<file path="src/rtl/fmul_hp_arbiter.sv">
// Two-requester round-robin front end for one fixed-latency pipelined fp16 multiplier.
// Optional sticky exception flags per requester: define FMUL_ARB_STICKY_EXC_EN.
module fmul_hp_arbiter #(
    parameter int FMUL_LATENCY = 3
) (
    input  logic        clk,
    input  logic        reset,
    input  logic        req0_valid,
    output logic        req0_ready,
    input  logic [15:0] req0_op_a,
    input  logic [15:0] req0_op_b,
    input  logic        req1_valid,
    output logic        req1_ready,
    input  logic [15:0] req1_op_a,
    input  logic [15:0] req1_op_b,
    output logic        res0_valid,
    output logic [15:0] res0_data,
    output logic        res0_ovf,
    output logic        res0_unf,
    output logic        res1_valid,
    output logic [15:0] res1_data,
    output logic        res1_ovf,
    output logic        res1_unf,
    output logic        fmul_sign_1,
    output logic [4:0]  fmul_exp_1,
    output logic [9:0]  fmul_man_1,
    output logic        fmul_sign_2,
    output logic [4:0]  fmul_exp_2,
    output logic [9:0]  fmul_man_2,
    input  logic        fmul_sign,
    input  logic [4:0]  fmul_exp,
    input  logic [9:0]  fmul_man,
    input  logic        fmul_ovf,
    input  logic        fmul_unf,
`ifdef FMUL_ARB_STICKY_EXC_EN
    input  logic        exc_clear0,
    input  logic        exc_clear1,
    output logic [1:0]  exc_sticky0,
    output logic [1:0]  exc_sticky1,
`endif
    output logic        busy
);

    // Handshake: a requester's operands are consumed on a rising edge where
    // reqN_valid && reqN_ready; at most one ready is high in any cycle.
    localparam int DEPTH = FMUL_LATENCY + 1;

    logic             r_rr_last;
    logic [DEPTH-1:0] r_tag_v;
    logic [DEPTH-1:0] r_tag_id;
    logic [15:0]      r_op_1;
    logic [15:0]      r_op_2;
    logic             r_res0_valid;
    logic [15:0]      r_res0_data;
    logic             r_res0_ovf;
    logic             r_res0_unf;
    logic             r_res1_valid;
    logic [15:0]      r_res1_data;
    logic             r_res1_ovf;
    logic             r_res1_unf;

    logic             w_grant0;
    logic             w_grant1;
    logic             w_issue;
    logic [15:0]      w_op_a;
    logic [15:0]      w_op_b;
    logic [15:0]      w_res;
    logic             w_out_v;
    logic             w_out_id;

    // Contention goes to whoever was not granted last.
    always_comb begin
        w_grant0 = 1'b0;
        w_grant1 = 1'b0;
        if (!reset) begin
            w_grant0 = req0_valid && (!req1_valid || r_rr_last);
            w_grant1 = req1_valid && (!req0_valid || !r_rr_last);
        end
    end

    always_comb begin
        w_op_a = 16'h0000;
        w_op_b = 16'h0000;
        if (w_grant0) begin
            w_op_a = req0_op_a;
            w_op_b = req0_op_b;
        end else if (w_grant1) begin
            w_op_a = req1_op_a;
            w_op_b = req1_op_b;
        end
    end

    assign w_issue  = w_grant0 | w_grant1;
    assign w_res    = {fmul_sign, fmul_exp, fmul_man};
    assign w_out_v  = r_tag_v[DEPTH-1];
    assign w_out_id = r_tag_id[DEPTH-1];

    always_ff @(posedge clk) begin
        if (reset) begin
            r_rr_last    <= 1'b1;
            r_tag_v      <= '0;
            r_tag_id     <= '0;
            r_op_1       <= 16'h0000;
            r_op_2       <= 16'h0000;
            r_res0_valid <= 1'b0;
            r_res0_data  <= 16'h0000;
            r_res0_ovf   <= 1'b0;
            r_res0_unf   <= 1'b0;
            r_res1_valid <= 1'b0;
            r_res1_data  <= 16'h0000;
            r_res1_ovf   <= 1'b0;
            r_res1_unf   <= 1'b0;
        end else begin
            r_op_1   <= w_op_a;
            r_op_2   <= w_op_b;
            r_tag_v  <= {r_tag_v[DEPTH-2:0], w_issue};
            r_tag_id <= {r_tag_id[DEPTH-2:0], w_grant1};
            if (w_issue) begin
                r_rr_last <= w_grant1;
            end
            r_res0_valid <= w_out_v && !w_out_id;
            r_res1_valid <= w_out_v && w_out_id;
            // Result fields only move for the owning requester; the other holds.
            if (w_out_v && !w_out_id) begin
                r_res0_data <= w_res;
                r_res0_ovf  <= fmul_ovf;
                r_res0_unf  <= fmul_unf;
            end
            if (w_out_v && w_out_id) begin
                r_res1_data <= w_res;
                r_res1_ovf  <= fmul_ovf;
                r_res1_unf  <= fmul_unf;
            end
        end
    end

`ifdef FMUL_ARB_STICKY_EXC_EN
    logic [1:0] r_sticky0;
    logic [1:0] r_sticky1;

    // A flag delivered in the same cycle as a clear survives the clear.
    always_ff @(posedge clk) begin
        if (reset) begin
            r_sticky0 <= 2'b00;
            r_sticky1 <= 2'b00;
        end else begin
            r_sticky0 <= (exc_clear0 ? 2'b00 : r_sticky0)
                         | ({r_res0_ovf, r_res0_unf} & {2{r_res0_valid}});
            r_sticky1 <= (exc_clear1 ? 2'b00 : r_sticky1)
                         | ({r_res1_ovf, r_res1_unf} & {2{r_res1_valid}});
        end
    end

    assign exc_sticky0 = r_sticky0;
    assign exc_sticky1 = r_sticky1;
`endif

    assign req0_ready  = w_grant0;
    assign req1_ready  = w_grant1;
    assign res0_valid  = r_res0_valid;
    assign res0_data   = r_res0_data;
    assign res0_ovf    = r_res0_ovf;
    assign res0_unf    = r_res0_unf;
    assign res1_valid  = r_res1_valid;
    assign res1_data   = r_res1_data;
    assign res1_ovf    = r_res1_ovf;
    assign res1_unf    = r_res1_unf;
    assign fmul_sign_1 = r_op_1[15];
    assign fmul_exp_1  = r_op_1[14:10];
    assign fmul_man_1  = r_op_1[9:0];
    assign fmul_sign_2 = r_op_2[15];
    assign fmul_exp_2  = r_op_2[14:10];
    assign fmul_man_2  = r_op_2[9:0];
    assign busy        = (|r_tag_v) | r_res0_valid | r_res1_valid;

endmodule

</file>
<file path="config.mk">
export PLATFORM = ihp-sg13g2
export DESIGN_NAME = fmul_hp_arbiter
export DESIGN_NICKNAME = d
export VERILOG_FILES = /design/src/rtl/fmul_hp_arbiter.sv
export SDC_FILE = /design/constraint.sdc
export NUM_CORES = 1
export LEC_CHECK = 0
export BUFFER_PORTS_ARGS = -buffer_cell sg13g2_buf_2
export CORE_ASPECT_RATIO = 0.7
export CORE_MARGIN = 25
export CORE_UTILIZATION = 49
export DETAILED_ROUTE_END_ITERATION = 6
export GPL_ROUTABILITY_DRIVEN = 0
export PLACE_DENSITY_LB_ADDON = 0.3
export SLEW_MARGIN = 20
export SYNTH_ARGS = -nofsm -noshare
export SYNTH_HDL_FRONTEND = slang
export SYNTH_SLANG_ARGS = --single-unit
export TNS_END_PERCENT = 50
</file>
<file path="constraint.sdc">
create_clock -name clk -period 1.2 [get_ports clk]
set_input_delay 0.36 -clock clk [delete_from_list [all_inputs] [get_ports clk]]
set_output_delay 0.36 -clock clk [all_outputs]
set_load 0.05 [all_outputs]
</file>
==> results of run 1 <==
[worst min path at each step]
stage                                start                         end  slack, ps  cells past startpoint
floorplan           r_tag_id[0]$_SDFF_PP0_      r_tag_id[1]$_SDFF_PP0_        250                      1
global placement    r_tag_id[2]$_SDFF_PP0_      r_tag_id[3]$_SDFF_PP0_        250                      1
detailed placement  r_tag_id[0]$_SDFF_PP0_      r_tag_id[1]$_SDFF_PP0_        250                      1
CTS                            fmul_man[8]   res0_data[8]$_SDFFE_PP0P_        190                      3
global route                   fmul_exp[0]  res0_data[10]$_SDFFE_PP0P_        170                      3
finish                         fmul_man[8]   res0_data[8]$_SDFFE_PP0P_        200                      3
[cells in the final DEF, fill, tap and decap left out, types with 2 or more instances in the layout]
| cell | synthesis | layout |
|---|---|---|
| dfrbpq_2 | 0 | 2 |
| tiehi | 1 | 79 |
| buf_2 | 7 | 164 |
| dfrbpq_1 | 79 | 77 |
| inv_4 | 2 | 2 |
| nor2b_1 | 6 | 6 |
| buf_1 | 10 | 36 |
| buf_4 | 5 | 2 |
| and3_1 | 3 | 2 |
| a21oi_1 | 37 | 37 |
| buf_8 | 8 | 21 |
| inv_1 | 3 | 4 |
| nand2_1 | 105 | 105 |
| nand4_1 | 32 | 32 |
| nand2_2 | 2 | 2 |
| o21ai_1 | 34 | 34 |
[power groups by stage]
stage,Combinational (uW),Sequential [uW],Clock [uW]
2_1_floorplan,190,3850,0
3_3_place_gp,519,3720,0
3_5_place_dp,528,3720,0
4_1_cts,540,3690,1700
5_1_grt,589,3690,1820
6_report,545,3690,1670
[final cells by class]
cell class	count	area, um^2	share of cell area [%]
Timing Repair Buffer	206	1880	21.6
Tie cell	79	573	6.58
Clock inverter	1	5.44	0.0625
Clock buffer	17	392	4.50
Multi-Input combinational cell	226	1950	22.3
Inverter	5	38.1	0.437
Sequential cell	79	3870	44.5
[through the flow]
stage	setup TNS (ps)	hold slack, ps	power (uW)
detailed placement	-328	255	4250
global route	-222	173	6100
floorplan	-39.9	246	4040
CTS	-86.6	188	5930
finish	-75.3	202	5900
global placement	0	249	4240
[tightest hold or removal path: stages]
cell and delay (ps):
buf_2 60, nand2_1 30, a21oi_1 50
[cell families (layout without fill, tap and decap cells)]
| kind of cell | Yosys count | in the layout | share of synthesized area, % |
|---|---|---|---|
| and+or+nand+nor | 155 | 155 | 20.6 |
| buffers and inverters | 35 | 229 | 6.97 |
| DFF | 79 | 79 | 62.0 |
| other | 1 | 79 | 0.116 |
| AOI/OAI and AO/OA | 71 | 71 | 10.3 |
[flip-flops by register name (all words and copies together), names as in the netlist]
name        count
res0_valid      1
res0_unf        1
r_op_1         16
r_tag_v         4
res0_ovf        1
r_op_2         16
res1_data      16
r_rr_last       1
res0_data      16
res1_valid      1
res1_unf        1
r_tag_id        4
res1_ovf        1
[timing repair]
| action | CTS | global route |
|---|---|---|
| setup endpoints to repair | 3 | 3 |
| pin swaps | 1 | 1 |
| gates resized for setup | 8 | 1 |
[metal layers]
metal / track usage (%) / vias up / routed length [um]
Metal4: 0.115 / 0 / 245
Metal1: - / 1682 / -
Metal2: 20.1 / 1406 / 8920
Metal3: 12.0 / 48 / 6400
Metal5: 0 / - / 0
==> metrics, run 1 <==
GR Overflow Total=0; worst r2r src=r_tag_v[3]$_SDFF_PP0_; NetSw=1030 uW; Final Instance Area=8710 um^2; Startpoint Class=flip-flop; Fill cells=606; die width=185 um; Vias/cell=5.12; worst path bufs/invs=1; Final WS setup=-75.3 ps; VDD IR-drop max=11000 uV; largest cells by area after synthesis=dfrbpq_1 (62%), nand2_1 (12%), nand4_1 (5.6%); leakage=0.267 uW; sw frac=17.5%; Mean Syn Cell Area=18.3 um^2; r2r endpoint=res0_data[15]$_SDFFE_PP0P_; CP Depth=3; clock-pin slew on the worst setup and hold paths=30 ps; PortBufs=158; CTS sink cnt=79; Worst Hold Class=in2reg; io pins=159; Detail Route Antenna Nets=0; Seq cells post-synth=79; WS Path Type=reg2out; Setup-failing EPs final=1; RSZ-0062 raised after global routing=true; max-cap violation count=0; synth cell count leaders=nand2_1 (105), dfrbpq_1 (79), a21oi_1 (37); Placement Cell Area=8250 um^2; # rows=24; Post-Synthesis Cells=341; failing checks=fanout limit, setup timing; tap cells=0; largest net degree at the start of global routing=17; GRT Overall Usage=7.85%; Seq pwr share=62.5%; Pint=4870 uW; CTS Buffer Depth=2; Slowest-stage cell, CP=dfrbpq_2; worst setup path endpoint=busy; CTS H-tree lvls=4; fraction of layout cells with a size suffix above 1=32.0%; Max stage delay on crit path=190 ps; CP Cell Sequence=nor4_2 > nand3_1 > buf_8; crit-path max FO=2; count of final hold-check violations=0; Layout Nets=700; cts hold-fix bufs=0; Worst Tran Pin Value=278 ps; CTS tree=built; Placed Cells=595; First DRT Iteration DRCs=139; Reg2Reg Depth=4; die height=144 um; vias in the first global route=3307; clock period minus worst slack=1280 ps; Setup Skew=3.41 ps; top cell type's share of synthesized area=62.0%; Crit path arrival time=920 ps; crit end category=output pin; Root Driver=buf_4; Yosys warnings=1; # diodes=0; crit share post-route=106%; Finished Layout Cells=613; latest clock arrival within the worst-skew pair=330 ps; first-pass GRT wire length=23500 um; WL/cell=25.4 um; area leader, netlist=dfrbpq_1; pre-CTS setup slack=-58.1 ps; Max Freq=784 MHz; relative slew slack=88.9%; post-synthesis cell type count=21; dpl hpwl=13100 um; Logic pwr share=9.2%; drt pass-1 iters=4; total CTS buffers=17; initial antenna violation count=0; max-fanout violation count=1; Post-CTS Setup Bufs=0; setup slack, reg-to-reg=170 ps; Slew Limit Fails=0; die area=26700 um^2; Core ar.=12200 um^2; routed wire length=15600 um; Req. time, crit path=840 ps; Seq/Total Area, Yosys=62.0%; status=finished with violations; top_reg_cell synth=dfrbpq_1; CP Launch Point=r_tag_v[0]$_SDFF_PP0_; starting density of the core=51.2%; most common cell in the netlist=nand2_1; Clk pwr share=28.3%; Power Dens Cells=677 nW/um^2; area grow syn2layout=39.5%; Final Util=71.4%; Worst path top cell family by delay=simple AND/OR/NAND/NOR gates; Cell Area, Synth=6240 um^2; total number of vias=3136; # DRC=0
Power figures use the tool's default switching activity.
==> run 2, diff against run 1 <==
--- a/config.mk
+++ b/config.mk
@@ -5,6 +5,7 @@
 export SDC_FILE = /design/constraint.sdc
 export NUM_CORES = 1
 export LEC_CHECK = 0
+export ABC_AREA = 1
 export BUFFER_PORTS_ARGS = -buffer_cell sg13g2_buf_2
 export CORE_ASPECT_RATIO = 0.7
 export CORE_MARGIN = 25
==> metrics, run 2 <==
routed wire length=15500 um (was 15600 um); relative slew slack=92.5% (was 88.9%); Worst Hold Class=in2reg (unchanged); area leader, netlist=dfrbpq_1 (unchanged); most frequent cells in the layout=buf_2 (158), nand2_1 (87), nand3_1 (83), tiehi (79), dfrbpq_1 (77) (was buf_2 (164), nand2_1 (105), tiehi (79), dfrbpq_1 (77), a21oi_1 (37)); synth cell count leaders=nand2_1 (87), nand3_1 (83), dfrbpq_1 (79) (was nand2_1 (105), dfrbpq_1 (79), a21oi_1 (37)); Root Driver=buf_4 (unchanged); multiplexer share of the synthesized area=0% (unchanged); Finished Layout Cells=662 (was 613); die height=147 um (was 144 um); GRT Overall Usage=7.81% (was 7.85%); largest cells by area after synthesis=dfrbpq_1 (59%), nand3_1 (12%), nand2_1 (9.7%) (was dfrbpq_1 (62%), nand2_1 (12%), nand4_1 (5.6%)); area grow syn2layout=37.9% (was 39.5%); vias in the first global route=3357 (was 3307); CTS tree=built (unchanged); worst r2r src=r_tag_v[3]$_SDFF_PP0_ (unchanged); fraction of layout cells with a size suffix above 1=31.3% (was 32.0%); cts hold-fix bufs=0 (unchanged); Yosys warnings=1 (unchanged); # rows=25 (was 24); first-pass GRT wire length=23900 um (was 23500 um); VDD IR-drop max=12600 uV (was 11000 uV); max-cap violation count=0 (unchanged); Setup Skew=5.41 ps (was 3.41 ps); top_reg_cell synth=dfrbpq_1 (unchanged); Max Freq=853 MHz (was 784 MHz); WS Path Type=reg2out (unchanged); latest clock arrival within the worst-skew pair=330 ps (about the same); largest family of logic cells by synthesized area=simple AND/OR/NAND/NOR gates (unchanged); CTS Buffer Depth=2 (unchanged); Core ar.=13000 um^2 (was 12200 um^2); Crit path arrival time=810 ps (was 920 ps); Post-Synthesis Cells=375 (was 341); Seq/Total Area, Yosys=59.2% (was 62.0%); status=finished with violations (unchanged); endpoint of the worst hold path=r_op_1[8]$_SDFF_PP0_ (was res0_data[8]$_SDFFE_PP0P_); drt pass-1 iters=4 (unchanged); initial antenna violation count=0 (unchanged); io pins=159 (unchanged); Slew Limit Fails=0 (unchanged); Power Dens Cells=678 nW/um^2 (was 677 nW/um^2); starting density of the core=50.4% (was 51.2%); setup TNS=0 ps (was -75.3 ps); # diodes=0 (unchanged); post-synthesis compound-gate area fraction=2.64% (was 10.3%); dpl hpwl=12900 um (was 13100 um); post-synthesis cell type count=19 (was 21); XOR/XNOR share of the synthesized area=0% (unchanged); clock-pin slew on the worst setup and hold paths=30 ps (about the same); # DRC=0 (unchanged); leakage=0.297 uW (was 0.267 uW); largest net degree at the start of global routing=17 (unchanged); Max stage delay on crit path=180 ps (was 190 ps); GR Overflow Total=0 (unchanged); Design Power=6110 uW (was 5900 uW); r2r endpoint=res0_data[15]$_SDFFE_PP0P_ (unchanged); setup slack, reg-to-reg=190 ps (was 170 ps); Mean Syn Cell Area=17.4 um^2 (was 18.3 um^2); tap cells=0 (unchanged); Slowest-stage cell, CP=dfrbpq_1 (was dfrbpq_2); crit share post-route=97.7% (was 106%); CTS H-tree lvls=4 (unchanged); crit-path max FO=2 (unchanged); crit end category=output pin (unchanged); CP Cell Sequence=nor2_2 > nand4_1 > buf_4 (was nor4_2 > nand3_1 > buf_8); Startpoint Class=flip-flop (unchanged); Placed Cells=629 (was 595); total CTS buffers=17 (unchanged); clock period minus worst slack=1170 ps (was 1280 ps); count of final hold-check violations=0 (unchanged); die width=188 um (was 185 um); top cell type's share of synthesized area=59.2% (was 62.0%); RSZ-0062 raised after global routing=true (unchanged); failing checks=fanout limit (was fanout limit, setup timing); post-synthesis simple-gate area fraction=30.0% (was 20.6%); total number of vias=3194 (was 3136); HP Start=req0_op_a[8] (was fmul_man[8]); Worst Tran Pin Value=187 ps (was 278 ps); most common cell after layout, fill and taps aside=buf_2 (unchanged); Seq cells post-synth=79 (unchanged); First DRT Iteration DRCs=130 (was 139); max-fanout violation count=1 (unchanged); Detail Route Antenna Nets=0 (unchanged); most common cell in the netlist=nand2_1 (unchanged); Cell Area, Synth=6530 um^2 (was 6240 um^2); Req. time, crit path=840 ps (about the same); Setup-failing EPs final=0 (was 1); Vias/cell=4.82 (was 5.12); Reg2Reg Depth=6 (was 4); PortBufs=158 (unchanged); Layout Nets=735 (was 700); hold depth=3 (unchanged); CTS sink cnt=79 (unchanged); hold slack=198 ps (was 202 ps); WL/cell=23.4 um (was 25.4 um); die area=27600 um^2 (was 26700 um^2)
-- run 2: changes by cell type after synthesis, sizes merged, moves of 3 or more --
cell,before,now
nand3,1,83
o21ai,34,0
nand2,107,91
inv,5,26
nand4,32,1
and3,3,0
nand2b,1,18
nor2b,6,22
buf,30,23
a21oi,37,19
nor2,2,9
-- run 2: how the worst max path moves through the flow --
| stage | start | to | slack, ps | depth (start not counted) |
|---|---|---|---|---|
| after floorplan | r_tag_v[3]$_SDFF_PP0_ | busy | -20 | 4 |
| after detailed placement | req1_valid | r_op_2[11]$_SDFF_PP0_ | -4 | 7 |
| after global routing | r_tag_v[2]$_SDFF_PP0_ | busy | -50 | 3 |
| after CTS | res1_valid$_SDFF_PP0_ | busy | 0.6 | 3 |
| after global placement | req1_valid | req1_ready | 80 | 5 |
| final | r_tag_v[2]$_SDFF_PP0_ | busy | 30 | 3 |
-- run 2: what timing repair did --
item                                    4_1_cts  5_1_grt
resized for setup                             4        5
endpoints found under the setup margin        3        3
setup buffers                                 1        0
pin swaps                                     0        2
-- run 2: logic make-up (layout without fill, tap and decap cells) --
family	after synthesis	after routing
AND/OR/NAND/NOR	227	227
other	1	79
AO/OA/AOI/OAI	19	19
buffers and inverters	49	258
flip-flops	79	79
-- run 2: metal layers --
layer / GRT usage [%] / up-vias / wire, um
Metal1: - / 1751 / -
Metal3: 11.5 / 52 / 6410
Metal2: 20.7 / 1391 / 8800
Metal5: 0 / - / 0
Metal4: 0.0969 / 0 / 307
-- run 2: report_power, final --
group | switching, uW | internal, uW | total (uW)
Sequential | 19.3 | 3680 | 3700
Combinational | 362 | 202 | 564
Clock | 711 | 1140 | 1850
-- run 2: through the flow --
stage               util (%)  worst slack (ps)  cell area (um^2)
finish                  69.5              27.2              9010
global route            69.5             -45.3              9010
CTS                     69.3             0.572              9000
detailed placement      65.3             -3.85              8470
global placement        65.3              80.3              8470
floorplan                  -             -19.3              7120
-- run 2: worst max-delay path: cells and delay by family, from the launching register on --
family | cells | cell delay (ps)
buffers and inverters | 1 | 140
AND/OR/NAND/NOR | 2 | 160
flip-flops | 1 | 180
-- run 2: layout make-up --
cell class	instances	area [um^2]
Inverter	26	152
Fill cell	660	3960
Clock buffer	31	494
Tie cell	79	573
Timing Repair Buffer	200	1770
Multi-Input combinational cell	246	2140
Sequential cell	79	3870
Clock inverter	1	5.44
==> run 3, diff against run 2 <==
--- a/config.mk
+++ b/config.mk
@@ -5,7 +5,6 @@
 export SDC_FILE = /design/constraint.sdc
 export NUM_CORES = 1
 export LEC_CHECK = 0
-export ABC_AREA = 1
 export BUFFER_PORTS_ARGS = -buffer_cell sg13g2_buf_2
 export CORE_ASPECT_RATIO = 0.7
 export CORE_MARGIN = 25
==> constraint.sdc (replaced) <==
create_clock -name clk -period 1.2 [get_ports clk]
set_input_delay 0.18 -clock clk [delete_from_list [all_inputs] [get_ports clk]]
set_output_delay 0.18 -clock clk [all_outputs]
set_load 0.05 [all_outputs]
==> metrics, run 3 (same netlist as run 1, synthesis figures left out) <==
status=finished with violations (unchanged); failing checks=fanout limit (unchanged); Power Dens Cells=668 nW/um^2 (was 678 nW/um^2); crit-path max FO=6 (was 2); Seq pwr share=62.6% (was 60.5%); relative slew slack=86.0% (was 92.5%); Root Driver=buf_4 (unchanged); Slew Limit Fails=0 (unchanged); CTS Buffer Depth=2 (unchanged); Final Instance Area=8810 um^2 (was 9010 um^2); WL/cell=25.8 um (was 23.4 um); CTS sink cnt=79 (unchanged); crit share post-route=93.3% (was 97.7%); NetSw=1010 uW (was 1090 uW); First DRT Iteration DRCs=248 (was 130); clock-pin slew on the worst setup and hold paths=30 ps (about the same); RSZ-0062 raised after global routing=true (unchanged); routed wire length=16000 um (was 15500 um); worst path bufs/invs=2 (was 1); Setup-failing EPs final=0 (unchanged); multi-input logic area=1930 um^2 (was 2140 um^2); Logic pwr share=9.4% (was 9.2%); Max Freq=893 MHz (was 853 MHz); FF/Latch Area=3870 um^2 (about the same); max-cap violation count=0 (unchanged); Reg2Reg Depth=6 (unchanged); Pint=4870 uW (was 5020 uW); Max stage delay on crit path=200 ps (was 180 ps); CP Cell Sequence=nand2_2 > buf_8 > and3_1 > buf_2 (was nor2_2 > nand4_1 > buf_4); total number of vias=3200 (was 3194); VDD IR-drop max=13300 uV (was 12600 uV); hold depth=3 (unchanged); CTS tree=built (unchanged); Worst path top cell family by delay=buffers and inverters (was flip-flops); Startpoint Class=flip-flop (unchanged); fraction of layout cells with a size suffix above 1=30.5% (was 31.3%); sw frac=17.2% (was 17.9%); Crit path arrival time=940 ps (was 810 ps); # rows=24 (was 25); most common cell after layout, fill and taps aside=buf_2 (unchanged); first-pass GRT wire length=23500 um (was 23900 um); PortBufs=158 (unchanged); largest net degree at the start of global routing=17 (unchanged); CP Depth=4 (was 3); starting density of the core=51.2% (was 50.4%); Fill cells=606 (was 660); # diodes=0 (unchanged); tap cells=0 (unchanged); die width=185 um (was 188 um); GRT Overall Usage=7.98% (was 7.81%); GR Overflow Total=0 (unchanged); WS Path Type=reg2out (unchanged); Vias/cell=5.14 (was 4.82); Placement Cell Area=8240 um^2 (was 8470 um^2); Layout Nets=709 (was 735); # DRC=0 (unchanged); Detail Route Antenna Nets=0 (unchanged); Req. time, crit path=1020 ps (was 840 ps); Clk pwr share=28.0% (was 30.2%); die height=144 um (was 147 um); area grow syn2layout=41.2% (was 37.9%); Worst Hold Class=in2reg (unchanged); total CTS buffers=17 (unchanged); drt pass-1 iters=4 (unchanged); Final Util=72.3% (was 69.5%); Setup Skew=2.16 ps (was 5.41 ps); crit end category=output pin (unchanged); most frequent cells in the layout=buf_2 (164), nand2_1 (105), dfrbpq_1 (79), tiehi (79) (was buf_2 (158), nand2_1 (87), nand3_1 (83), tiehi (79), dfrbpq_1 (77)); count of final hold-check violations=0 (unchanged); Slowest-stage cell, CP=dfrbpq_1 (unchanged); initial antenna violation count=0 (unchanged); Worst Tran Pin Value=350 ps (was 187 ps); max-fanout violation count=1 (unchanged); leakage=0.259 uW (was 0.297 uW); clock period minus worst slack=1120 ps (was 1170 ps); io pins=159 (unchanged); CTS H-tree lvls=4 (unchanged); dpl hpwl=13300 um (was 12900 um); vias in the first global route=3221 (was 3357); die area=26700 um^2 (was 27600 um^2); Core ar.=12200 um^2 (was 13000 um^2); latest clock arrival within the worst-skew pair=330 ps (about the same)
[run 3: cell count changes in the layout (fill, tap and decap cells not counted), moves of 7 or more]
cell and change:
a21oi_1 +18, nand2b_1 -7, nand2b_2 -10, buf_1 -16, o21ai_1 +34, nand2_1 +18
nor2b_1 -16, dlygate4sd3_1 +9, nand4_1 +31, nand3_1 -82, inv_1 -17
[run 3: tightest hold or removal path, stage by stage]
cell and delay (ps):
buf_2 60, nand4_1 40, o21ai_1 40
[run 3: power groups by stage]
stage          Combinational, uW  Clock (uW)  Sequential [uW]
4_1_cts                      528        1690             3680
2_1_floorplan                188           0             3850
5_1_grt                      600        1820             3690
3_3_place_gp                 516           0             3720
3_5_place_dp                 527           0             3720
6_report                     554        1650             3680
[run 3: area by class of cell]
type / count / area share (%)
clock buffers: 17 / 4.45
clock inverters: 1 / 0.0618
inverters: 5 / 0.432
multi-input cells: 226 / 21.9
flip-flops and latches: 79 / 43.9
tie cells: 79 / 6.51
repair buffers: 215 / 22.7
[run 3: what timing repair did]
item	CTS	global route
endpoints found under the hold margin	0	8
resized for setup	0	2
setup buffers	1	1
pin swaps	0	1
hold buffers	0	9
endpoints found under the setup margin	2	3
gates cloned	0	0
[run 3: layer usage]
metal	GRT usage, %	wire (um)	part of all wire, %
Metal5	0	0	0
Metal3	12.0	6520	41
Metal2	20.8	9120	57
Metal4	0	404	2.5
[run 3: path summary, 6_finish.rpt]
path	startpoint	to	slack, ps
worst max register to register	r_rr_last$_SDFFE_PP1P_	r_op_1[2]$_SDFF_PP0_	160
worst min-delay path	req1_op_a[5]	r_op_1[5]$_SDFF_PP0_	20
worst max-delay path	r_rr_last$_SDFFE_PP1P_	req1_ready	80
worst min register to register	r_tag_id[1]$_SDFF_PP0_	r_tag_id[2]$_SDFF_PP0_	260
[run 3: stage by stage]
step / setup TNS, ps / instances / total power, uW / setup WS (ps) / hold slack (ps)
finish: 0 / 622 / 5890 / 80.5 / 22.3
CTS: -5.12 / 612 / 5900 / -5.12 / 5.35
detailed placement: 0 / 593 / 4250 / 169 / 259
floorplan: 0 / 419 / 4040 / 193 / 246
global placement: 0 / 592 / 4230 / 210 / 249
global route: -19.5 / 622 / 6100 / -19.5 / 0.254
